### config.mk
export PLATFORM = asap7
export DESIGN_NAME = mac_acc_stage
export DESIGN_NICKNAME = d
export VERILOG_FILES = /design/src/rtl/mac_acc_stage.sv
export SDC_FILE = /design/constraint.sdc
export NUM_CORES = 1
export LEC_CHECK = 0
export BUFFER_PORTS_ARGS = -buffer_cell BUFx2_ASAP7_75t_R
export CAP_MARGIN = 5
export CORE_ASPECT_RATIO = 0.6
export CORE_MARGIN = 1.5
export CORE_UTILIZATION = 45
export CORNER = TC
export DETAILED_ROUTE_END_ITERATION = 12
export PLACE_DENSITY = 0.64
export RECOVER_POWER = 25
export SYNTH_ARGS = -nofsm -noshare
export SYNTH_HDL_FRONTEND = slang
export SYNTH_SLANG_ARGS = --single-unit
### constraint.sdc
# times in ps, capacitances in fF
create_clock -name clk -period 670 [get_ports clk]
set_input_delay 134 -clock clk [delete_from_list [all_inputs] [get_ports clk]]
set_output_delay 134 -clock clk [all_outputs]
set_load 2 [all_outputs]
### src/rtl/mac_acc_stage.sv
`default_nettype none
// ============================================================================
// Module  : mac_acc_stage
// Brief   : Accumulates 16-lane MAC partial sums into neuron values, shifts
//           them, and streams results through a 2-entry output FIFO.
//           Optional macro ACC_SAT_EN saturates instead of truncating.
// Revision: 1.0 - initial release
// ============================================================================
module mac_acc_stage #(
    parameter int TILE_W = 4,
    parameter int OUT_W  = 8
) (
    input  logic              clk,
    input  logic              rst,
    input  logic              start,
    input  logic [TILE_W-1:0] cfg_tiles,
    input  logic [7:0]        cfg_outs,
    input  logic [3:0]        cfg_shift,
    input  logic              in_valid,
    input  logic [11:0]       in_data,
    output logic              in_ready,
    output logic              out_valid,
    output logic [OUT_W-1:0]  out_data,
    input  logic              out_ready,
    output logic              busy,
    output logic              done
);

    localparam int SUM_W = 12 + TILE_W;
    localparam int EXT_W = (SUM_W > OUT_W) ? SUM_W : OUT_W;
    localparam logic [OUT_W-1:0] c_OUT_MAX = '1;

    typedef enum logic [0:0] {
        S_IDLE = 1'b0,
        S_ACC  = 1'b1
    } state_t;

    state_t              r_state;
    logic [TILE_W-1:0]   r_tiles;
    logic [7:0]          r_outs;
    logic [3:0]          r_shift;
    logic [SUM_W-1:0]    r_acc;
    logic [TILE_W-1:0]   r_tile_cnt;
    logic [7:0]          r_neuron_cnt;
    logic                r_done;

    // Two-entry FIFO held as head/tail registers; head always drives out_data.
    logic [1:0]          r_count;
    logic [OUT_W-1:0]    r_head;
    logic [OUT_W-1:0]    r_tail;

    logic                w_in_ready;
    logic                w_accept;
    logic                w_pop;
    logic                w_last_beat;
    logic                w_last_neuron;
    logic [SUM_W-1:0]    w_sum;
    logic [SUM_W-1:0]    w_shifted;
    logic [EXT_W-1:0]    w_ext;
    logic [OUT_W-1:0]    w_result;

    assign w_in_ready    = (r_state == S_ACC) && (r_count < 2'd2);
    assign w_accept      = in_valid && w_in_ready;
    assign w_pop         = (r_count != 2'd0) && out_ready;
    assign w_last_beat   = w_accept && (r_tile_cnt == r_tiles);
    assign w_last_neuron = w_last_beat && (r_neuron_cnt == r_outs);

    assign w_sum     = r_acc + SUM_W'(in_data);
    assign w_shifted = w_sum >> r_shift;
    assign w_ext     = EXT_W'(w_shifted);

`ifdef ACC_SAT_EN
    assign w_result = (w_ext > EXT_W'(c_OUT_MAX)) ? c_OUT_MAX : w_ext[OUT_W-1:0];
`else
    assign w_result = w_ext[OUT_W-1:0];
`endif

    always_ff @(posedge clk) begin
        if (rst) begin
            r_state      <= S_IDLE;
            r_tiles      <= '0;
            r_outs       <= '0;
            r_shift      <= '0;
            r_acc        <= '0;
            r_tile_cnt   <= '0;
            r_neuron_cnt <= '0;
            r_done       <= 1'b0;
        end else begin
            r_done <= 1'b0;
            case (r_state)
                S_IDLE: begin
                    if (start) begin
                        r_tiles      <= cfg_tiles;
                        r_outs       <= cfg_outs;
                        r_shift      <= cfg_shift;
                        r_acc        <= '0;
                        r_tile_cnt   <= '0;
                        r_neuron_cnt <= '0;
                        r_state      <= S_ACC;
                    end
                end
                S_ACC: begin
                    if (w_accept) begin
                        if (w_last_beat) begin
                            r_acc      <= '0;
                            r_tile_cnt <= '0;
                            if (w_last_neuron) begin
                                r_neuron_cnt <= '0;
                                r_state      <= S_IDLE;
                                r_done       <= 1'b1;
                            end else begin
                                r_neuron_cnt <= r_neuron_cnt + 8'd1;
                            end
                        end else begin
                            r_acc      <= w_sum;
                            r_tile_cnt <= r_tile_cnt + TILE_W'(1);
                        end
                    end
                end
                default: r_state <= S_IDLE;
            endcase
        end
    end

    // A push only happens with count < 2, so push+pop always finds one entry.
    always_ff @(posedge clk) begin
        if (rst) begin
            r_count <= 2'd0;
            r_head  <= '0;
            r_tail  <= '0;
        end else begin
            case ({w_last_beat, w_pop})
                2'b10: begin
                    if (r_count == 2'd0) begin
                        r_head <= w_result;
                    end else begin
                        r_tail <= w_result;
                    end
                    r_count <= r_count + 2'd1;
                end
                2'b01: begin
                    r_head  <= r_tail;
                    r_count <= r_count - 2'd1;
                end
                2'b11: begin
                    r_head <= w_result;
                end
                default: begin
                    r_count <= r_count;
                end
            endcase
        end
    end

    assign in_ready  = w_in_ready;
    assign out_valid = (r_count != 2'd0);
    assign out_data  = r_head;
    assign busy      = (r_state == S_ACC) || (r_count != 2'd0);
    assign done      = r_done;

endmodule
`default_nettype wire

---- After elaboration in Yosys (flattened, before gate mapping) ----
Cells that the tools add are included.
storage, ports and cells
  bits in registers ....................... 64
  bits of input ports ..................... 33
  output and inout port bits .............. 12
  logic and storage cells ................. 69
operators by class
  add/subtract/negate cells ............... 5
  order comparisons ....................... 1
  equality and inequality tests ........... 9
  shift-type cells ........................ 1
  multiplexer cells ....................... 22
  bitwise gates (word level) .............. 4
  reduce and logical (&&, ||, !) cells .... 16
operators with widths
  kind                   number
  $mux W16               3
  $mux W8                5
  $pmux W16 S2           1
  $pmux W8 S3            1
  $add A16 B12 Y16       1
  $pmux W8 S2            1
  $shr A16 B4 Y8         1
  $mux W4                3
  $add A8 B1 Y8 const B  1
  $eq A8 B8 Y1           1
  $pmux W4 S2            1
  $reduce_and A2 Y1      4
  $logic_and A1 B1 Y1    5
  $mux W1                5
  $add A4 B1 Y4 const B  1
  $eq A2 B2 Y1 const B   2
  $eq A4 B4 Y1           1
  $ne A2 B1 Y1 const B   2
  $ne A2 B2 Y1 const B   2
  $not A1 Y1             4
  $pmux W2 S2            1
  $reduce_bool A2 Y1     2
  $reduce_or A4 Y1       1
  $reduce_and A3 Y1      1
  other kinds (8)        8

---- Depth between registers and ports, before layout ----
Gate-level depths: netlist (run 1).
  word-level depth ........................ 9
  mapped depth ............................ 14

---- Worst setup path before layout (run 1) ----
Ideal clock, no wire load.
  path kind ............................... input to register
  start ................................... input in_data[0]
  end ..................................... register r_head[7], in the netlist out_data[7]
  library setup time ...................... 6.8 ps
  arrival ................................. 534.1 ps
  data required time ...................... 663.2 ps
  setup slack ............................. 129.2 ps
  cell stages on the path ................. 13
  path through ............................ AND2x2 -> FAx1 -> INVx1 -> MAJx2 -> OA211x2 -> BUFx6f -> OR5x1 -> AND5x1 -> OA221x2 -> OA211x2 -> AO32x1 -> OR4x1 -> OA211x2
on the way
  cells in the longest elaborated chain, start to end .. 4
ends and longest elaborated chain
  item                    line  source
  start: declaration      20    input logic [11:0] in_data,
  $add A16 B12 Y16 *      68    assign w_sum = r_acc + SUM_W'(in_data);
  $shr A16 B4 Y8 *        69    assign w_shifted = w_sum >> r_shift;
  $mux W8                 134   if (r_count == 2'd0) begin
  $pmux W8 S3 *           132   case ({w_last_beat, w_pop})
  end signal: assignment  135   r_head <= w_result;
  end signal: assignment  142   r_head <= r_tail;
  end signal: assignment  146   r_head <= w_result;
  end: declaration        49    logic [OUT_W-1:0] r_head;
Every way passes the cells marked *; elsewhere a longest branch is shown, timed or not. The select of a mux whose other input is x is not followed.
A chain may end at the register's enable or synchronous reset.

---- Final worst setup path (run 1) ----
Same ends and word-level chain as after synthesis.

==> results of run 1 <==
-- cell usage in the layout (no fill, tap or decap), types with 19 or more instances in the layout --
cell	n
AND3x1	22
BUFx2	45
NAND2x1	48
AND2x2	50
XOR2x2	19
NOR2x1	21
OR3x1	32
OA211x2	40
AO21x1	21
XNOR2x2	20
INVx1	50
DFFHQNx1	64
-- worst min-delay path by stage --
| stage | from | endpoint | slack (ps) | cells past startpoint |
|---|---|---|---|---|
| final | r_tail[1] | r_tail[1] | 62 | 2 |
| after global routing | r_tail[1] | r_tail[1] | 64 | 2 |
| after CTS | r_tail[1] | r_tail[1] | 63 | 2 |
| after detailed placement | r_tail[1] | r_tail[1] | 62 | 2 |
| after global placement | r_tail[1] | r_tail[1] | 61 | 2 |
| after floorplan | r_tail[1] | r_tail[1] | 59 | 2 |
-- registers in the layout, summed over array words and instances, names as in the netlist --
name	flops
done	1
out_data	8
r_acc	16
r_count	2
r_neuron_cnt	8
r_outs	8
r_shift	4
r_state	1
r_tail	8
r_tile_cnt	4
r_tiles	4
-- report_power, final --
part	internal [uW]	leakage, uW	switching [uW]
combinational	46.4	0.0486	49.5
clock	45.4	0.00244	47.9
sequential	121	0.0142	6.76
-- synth_stat cells, types with 18 or more instances --
master	instances
DFFHQNx1	64
AND2x2	50
INVx1	50
NAND2x1	48
OA211x2	40
OR3x1	32
AND3x1	22
AO21x1	21
NOR2x1	21
BUFx2	20
XNOR2x2	20
XOR2x2	19
AO32x1	18
-- logic make-up (layout without fill, tap and decap cells) --
family	after synthesis	count (layout)	synth area share
flops	64	64	0.268
fa+ha+maj	3	3	0.00671
buf+inv	77	117	0.0639
compound gates	157	157	0.275
xor+xnor	41	41	0.0950
simple gates	217	217	0.291
-- worst min-delay path, cell delays in order (launching register included) --
cell      delay, ps
DFFHQNx1         54
OR3x1            17
NAND2x1           7
-- metal layers --
| layer | global-route usage | vias up |
|---|---|---|
| M5 | 0.0165 | 0 |
| M6 | 0 | 0 |
| M1 | - | 2063 |
| M4 | 0.0272 | 45 |
| M2 | 0.214 | 2958 |
| M7 | 0 | - |
| M3 | 0.123 | 380 |
-- layout make-up --
| class | count | area [um^2] | share of cell area |
|---|---|---|---|
| timing repair buffer | 51 | 3.81 | 0.0507 |
| clock inverter | 5 | 0.437 | 0.00583 |
| sequential | 64 | 18.7 | 0.249 |
| tap | 70 | 2.04 | 0.0272 |
| clock buffer | 11 | 1.47 | 0.0196 |
| inverter | 50 | 2.19 | 0.0291 |
| multi-input combinational | 418 | 46.4 | 0.619 |
-- stage by stage --
step | worst slack, ps | instances | instance area, um^2 | hold slack (ps) | util
floorplan | 129 | 559 | 69.5 | 59.4 | -
global placement | 98.2 | 653 | 73.1 | 61.5 | 0.484
detailed placement | 94.2 | 653 | 73.1 | 62.1 | 0.484
CTS | 160 | 669 | 75.1 | 62.9 | 0.497
global route | 149 | 669 | 75.0 | 64.2 | 0.497
finish | 156 | 669 | 75.0 | 62.4 | 0.497
==> impl_metrics.toml, run 1 <==
[synth]
yosys-top-cells-area = "DFFHQNx1 27%, OA211x2 6.7%, AND2x2 6.3%"
avgSynthCellArea_um2 = 0.124
yosysWarnings = 1
yosys.area.top_type = "DFFHQNx1"
synth_fp_nets = 593
syn_area_um2 = 69.5
ys_types = 42
synth-seq-cells = 64
synthesis.instances = 559
async_flop_share = 0
synth_top_area_share = 0.268
synthFlopType = "DFFHQNx1"
ys_seq_area_frac = 0.268

[clocking]
clock_path_buffers = 2
cts_buffers = 9
cts_resized = 0
cts_setup_buffers = 0
cts_max_level = 3
hold_buffers = 0
cts_sinks = 64
clkTransAtPathRegs_ps = 23
cts-root-buf = "BUFx4"
tritoncts = "built"
insertion_delay_ps = 65

[setup_path]
worstSetupEndpointType = "register"
r2r_cells = 13
worstPathMaxFanout = 7
r2r_end = "out_data[7]"
path_cells = "BUFx2, AND2x2, FAx1, INVx1, MAJx2, OA211x2, OR5x1, AND5x1, OA221x2, OA211x2, AO32x1, OR4x1, OA211x2"
critPathLaunch = "in_data[0]"
worst-path-stages = 13
worst_path_most_repeated_cell = "OA211x2"
critPathKind = "in -> reg"
r2r_start = "r_acc[0]"
crit_family = "compound AO/OA/AOI/OAI gates"
slowest_stage = "OA211x2"
cpPeakStageDelay_ps = 47
worst-path-buf-inv = 2
start_kind = "input port"
cp-endpoint = "out_data[7]"
cp.required_ps = 727
reg2reg_slack_ps = 166
crit_arrival_ps = 571

[sta]
rsz0062_at_grt = "no"
relSlewSlack = 0.328
fin_crit_ps = 514
finalCritPeriodShare = 0.767
finalSetupTns_ps = 0
max_freq_mhz = 1950
tightest_slew_ps = 215
maxSlewViolCount = 0
hold_viol = 0
skew_ps = 5.31
setup_viol = 0

[global_routing]
grt_pass1_vias = 4728
grt_start_max_net_pins = 38
grt.total_usage = 0.0773
grt_pass1_wl_um = 2440
gr-total-overflow = 0

[die]
dieArea_um2 = 241
start_util = 0.460
die_h_um = 12.6
ios = 45
core_um2 = 151
rows = 35
die_x_um = 19.0

[detailed_routing]
drtIter0Drc = 192
drc_errors = 0
routed_via_density = 8.14
vias = 5446
antenna_left = 0
m3_length_um = 634
dr.pass1.iters = 4
routedWlPerCell_um = 2.34
top_layer = "M5"
totalWireLength_um = 1560
wl_m2_um = 705
dr_wl_m4_um = 183

[placed_design]
io_buffers = 44
place_congestion = 0.593
hpwl_um = 1190

[outcome]
status = "finished clean"

[cells_and_area]
final_layout_size_suffix_gt1_frac = 0.396
syn_to_final_growth_pct = 7.90
final_nets = 628
fill_cells = 826
antenna_cells = 0

[pwr]
peakVddDrop_mv = 1.63
power.total_uw = 317
p_leak_uw = 0.0653
p_per_area_nw_per_um2 = 4220

[job]
timing.max_cap.violations = 0

[worst_hold_path]
hold_path_class = "reg -> reg"
Power figures use the tool's default switching activity.
==> inputs of run 2 (changes only) <==
Settings changed: PLACE_DENSITY 0.64 to 0.66.
Clock period 670 ps to 456 ps, I/O delays scaled along.
==> impl_metrics.toml, run 2 (synthesized netlist as in run 1, its figures left out) <==
[sta]
setup_ws_ps = -9.03
tightest_slew_ps = 156
fin_crit_ps = 465
setup_viol = 3
maxSlewViolCount = 0
max_freq_mhz = 2150
finalCritPeriodShare = 1.02
skew_ps = 4.52
relSlewSlack = 0.512
hold_viol = 0
rsz0062_at_grt = "yes"

[setup_path]
start_kind = "register"
worstPathMaxFanout = 3
critPathKind = "reg -> reg"
crit_family = "compound AO/OA/AOI/OAI gates"
cpPeakStageDelay_ps = 64
worst_path_most_repeated_cell = "OA211x2"
crit_arrival_ps = 525
worstSetupEndpointType = "register"
path_cells = "INVx2, AND2x4, FAx1, INVx1, MAJx2, OA211x2, OR5x1, AND5x2, OA221x2, OA211x2, AO32x1, OR4x1, OA211x2"
worst-path-buf-inv = 2
slowest_stage = "DFFHQNx1"
cp.required_ps = 516

[outcome]
violations = "negative setup slack"
status = "finished with violations"

[cells_and_area]
seq_area_um2 = 18.7
final_layout_size_suffix_gt1_frac = 0.454
final_common_cell = "DFFHQNx1"
top_register = "r_acc"
syn_to_final_growth_pct = 16.5
antenna_cells = 0
postLayoutCellArea_um2 = 81.0
multiInputGateArea_um2 = 46.7
most-common-layout-cells = "64 x DFFHQNx1, 58 x BUFx3, 49 x INVx1, 49 x AND2x2, 48 x NAND2x1"
fill_cells = 803
final_nets = 685
largest_reg_flops = 16
stdcell_count = 726

[placed_design]
hpwl_um = 1250
place_congestion = 0.602
io_buffers = 44
placed_cell_area_um2 = 77.5
dp_cells = 699

[detailed_routing]
dr.pass1.iters = 4
drtIter0Drc = 119
routedWlPerCell_um = 2.26
routed_via_density = 7.84
totalWireLength_um = 1640
drc_errors = 0
vias = 5692
antenna_left = 0

[clocking]
tritoncts = "built"
cts_max_level = 3
clock_path_buffers = 2
insertion_delay_ps = 65
cts_buffers = 9
clkTransAtPathRegs_ps = 26
hold_buffers = 0
cts-root-buf = "BUFx4"
cts_sinks = 64

[global_routing]
grt.total_usage = 0.0814
grt_pass1_vias = 5006
gr-total-overflow = 0
grt_pass1_wl_um = 2550
grt_start_max_net_pins = 37

[worst_hold_path]
hold_path_class = "in -> reg"

[die]
ios = 45
core_um2 = 151
rows = 35
dieArea_um2 = 241
die_h_um = 12.6
die_x_um = 19.0
start_util = 0.460

[pwr]
p_per_area_nw_per_um2 = 6060
p_leak_uw = 0.0750
peakVddDrop_mv = 2.18

[job]
timing.max_cap.violations = 0
==> run 2: what timing repair did <==
action,in CTS,in global routing
gates resized for setup,2,1
endpoints found under the setup margin,11,9
setup buffers,5,6
cloned,0,1
pin swaps,6,14
==> run 2: metal layers <==
layer  vias to the layer above  track usage  wire length, um  part of all wire
M5                           0       0.0164               34             0.021
M1                        2176            -                -                 -
M3                         377        0.132              662              0.40
M4                          37       0.0280              207              0.13
M7                           -            0                0                 0
M2                        3102        0.223              737              0.45
M6                           0            0                0                 0
==> run 2: final cells by class <==
| class | instances | area share |
|---|---|---|
| multi-input combinational | 418 | 0.576 |
| sequential | 64 | 0.230 |
| timing repair buffer | 108 | 0.110 |
| inverter | 50 | 0.0272 |
| tap | 70 | 0.0252 |
| clock buffer | 11 | 0.0193 |
| clock inverter | 5 | 0.0113 |
==> run 2: final timing paths <==
check	startpoint	to	slack, ps	cells after the start
setup / recovery	r_acc[0]	out_data[7]	-9	13
hold / removal	cfg_outs[7]	r_outs[7]	55	2
setup reg to reg	r_acc[0]	out_data[7]	-9	13
hold reg to reg	r_tail[1]	r_tail[1]	64	2
==> run 2: report_power, final <==
part / switching [uW] / leakage [uW] / internal (uW)
combinational: 78.4 / 0.0581 / 79.2
sequential: 8.06 / 0.0142 / 177
clock: 74.7 / 0.00271 / 73.2
total: 161 / 0.0750 / 329
==> run 2: stage by stage <==
step | setup TNS (ps) | total power [uW] | utilization | hold slack (ps) | setup slack, ps
2_1_floorplan | -73.3 | 312 | - | 59.4 | -35.4
3_3_place_gp | -450 | 345 | 0.513 | 61.7 | -56.0
3_5_place_dp | -482 | 346 | 0.513 | 63.4 | -57.6
4_1_cts | -10.5 | 490 | 0.533 | 52.8 | -6.53
5_1_grt | -81.4 | 504 | 0.536 | 49.4 | -15.6
6_report | -19.0 | 491 | 0.536 | 54.7 | -9.03
==> inputs of run 3 (changes only) <==
Settings changed: BUFFER_PORTS_ARGS -buffer_cell BUFx2_ASAP7_75t_R to default, DONT_BUFFER_PORTS from default to 1, PLACE_DENSITY 0.66 to 0.63.
==> impl_metrics.toml, run 3 (synthesized netlist as in run 1, its figures left out) <==
[outcome]
status = "finished with violations"
violations = "negative setup slack"

[detailed_routing]
dr_wl_m4_um = 202
m3_length_um = 634
top_layer = "M5"
routed_via_density = 8.15
vias = 5297
routedWlPerCell_um = 2.42
wl_m2_um = 685
dr.pass1.iters = 4
drtIter0Drc = 172
antenna_left = 0
totalWireLength_um = 1580
drc_errors = 0

[cells_and_area]
syn_to_final_growth_pct = 6.90
antenna_cells = 0
postLayoutCellArea_um2 = 74.3
multiInputGateArea_um2 = 46.8
most-common-layout-cells = "64 x DFFHQNx1, 50 x INVx1, 49 x AND2x2, 48 x NAND2x1, 40 x OA211x2"
fill_cells = 795
largest_reg_flops = 16
final_layout_size_suffix_gt1_frac = 0.384
top_register = "r_acc"
stdcell_count = 650
seq_area_um2 = 18.7
final_core_util = 0.492
final_common_cell = "DFFHQNx1"
final_nets = 609

[sta]
setup_viol = 7
finalCritPeriodShare = 1.03
whs_ps = 20.3
max_freq_mhz = 2130
rsz0062_at_grt = "yes"
tightest_slew_ps = 160
maxSlewViolCount = 0
hold_viol = 0
skew_ps = 4.70
setup_ws_ps = -13.8
relSlewSlack = 0.499
fin_crit_ps = 470

[setup_path]
worstSetupEndpointType = "register"
slowest_stage = "DFFHQNx1"
crit_arrival_ps = 529
cpPeakStageDelay_ps = 57
worstPathMaxFanout = 3
critPathKind = "reg -> reg"
worst-path-buf-inv = 2
start_kind = "register"
path_cells = "INVx1, AND2x4, FAx1, INVx1, MAJx2, OA211x2, OR5x1, AND5x2, OA221x2, OA211x2, AO32x1, OR4x1, OA211x2"
worst_path_most_repeated_cell = "OA211x2"
crit_family = "compound AO/OA/AOI/OAI gates"
cp.required_ps = 516

[clocking]
tritoncts = "built"
cts-root-buf = "BUFx4"
clock_path_buffers = 2
cts_buffers = 9
insertion_delay_ps = 64
cts_sinks = 64
cts_max_level = 3
clkTransAtPathRegs_ps = 24

[placed_design]
io_buffers = 0
placed_cell_area_um2 = 71.9
dp_cells = 629
place_congestion = 0.606
hpwl_um = 1190

[die]
ios = 45
start_util = 0.460
die_x_um = 19.0
rows = 35
core_um2 = 151
die_h_um = 12.6
dieArea_um2 = 241

[job]
timing.max_cap.violations = 0

[pwr]
power.total_uw = 462
p_leak_uw = 0.0660
clockPowerShare = 0.297
switching_power_uw = 146
p_per_area_nw_per_um2 = 6210
peakVddDrop_mv = 2.23
switching_share = 0.317
combPwrFrac = 0.302
p_seq_frac = 0.401
internal_power_uw = 315

[global_routing]
gr-total-overflow = 0
grt.total_usage = 0.0786
grt_pass1_vias = 4728
grt_start_max_net_pins = 38
grt_pass1_wl_um = 2450

[worst_hold_path]
hold_path_class = "in -> reg"
run 3: changes by cell type in the layout (fill, tap and decap cells not counted), sizes merged:
cell | before | now
BUF | 119 | 45
CKINVDC | 2 | 0
run 3: area by class of cell:
type                            count  area share
Clock inverter                      3     0.00333
Sequential cell                    64       0.251
Clock buffer                       13      0.0224
Timing Repair Buffer               32      0.0373
Tap cell                           70      0.0275
Inverter                           50      0.0294
Multi-Input combinational cell    418       0.629
run 3: final timing paths:
path / cells after the start / end / from / slack (ps)
worst min-delay path: 1 / out_data[5] / rst / 20
worst min register to register: 2 / r_tail[1] / r_tail[1] / 63
worst max register to register: 13 / out_data[7] / r_acc[0] / -14
worst max-delay path: 13 / out_data[7] / r_acc[0] / -14
run 3: routing by layer:
metal  track usage  vias to the layer above
M1               -                     2024
M2           0.209                     2883
M3           0.125                      343
M4          0.0350                       47
M5          0.0197                        0
M6               0                        0
M7               0                        -
run 3: repair_timing:
item | in CTS | in global routing
setup endpoints to repair | 11 | 14
pin swaps | 5 | 5
setup buffers | 3 | 2
endpoints found under the hold margin | 0 | 0
gates resized for setup | 1 | 3
hold buffers | 0 | 0
run 3: through the flow:
| stage | TNS (ps) | setup slack, ps |
|---|---|---|
| 3_3_place_gp | -176 | -26.4 |
| 6_report | -54.4 | -13.8 |
| 4_1_cts | -27.9 | -10.6 |
| 5_1_grt | -137 | -20.9 |
| 2_1_floorplan | -73.3 | -35.4 |
| 3_5_place_dp | -213 | -29.4 |
run 3: power groups by stage:
stage	clock network, uW	registers [uW]	logic, uW
after global placement	0	192	136
after detailed placement	0	192	136
after global routing	144	186	146
after floorplan	0	190	122
after CTS	138	185	138
final	137	185	139
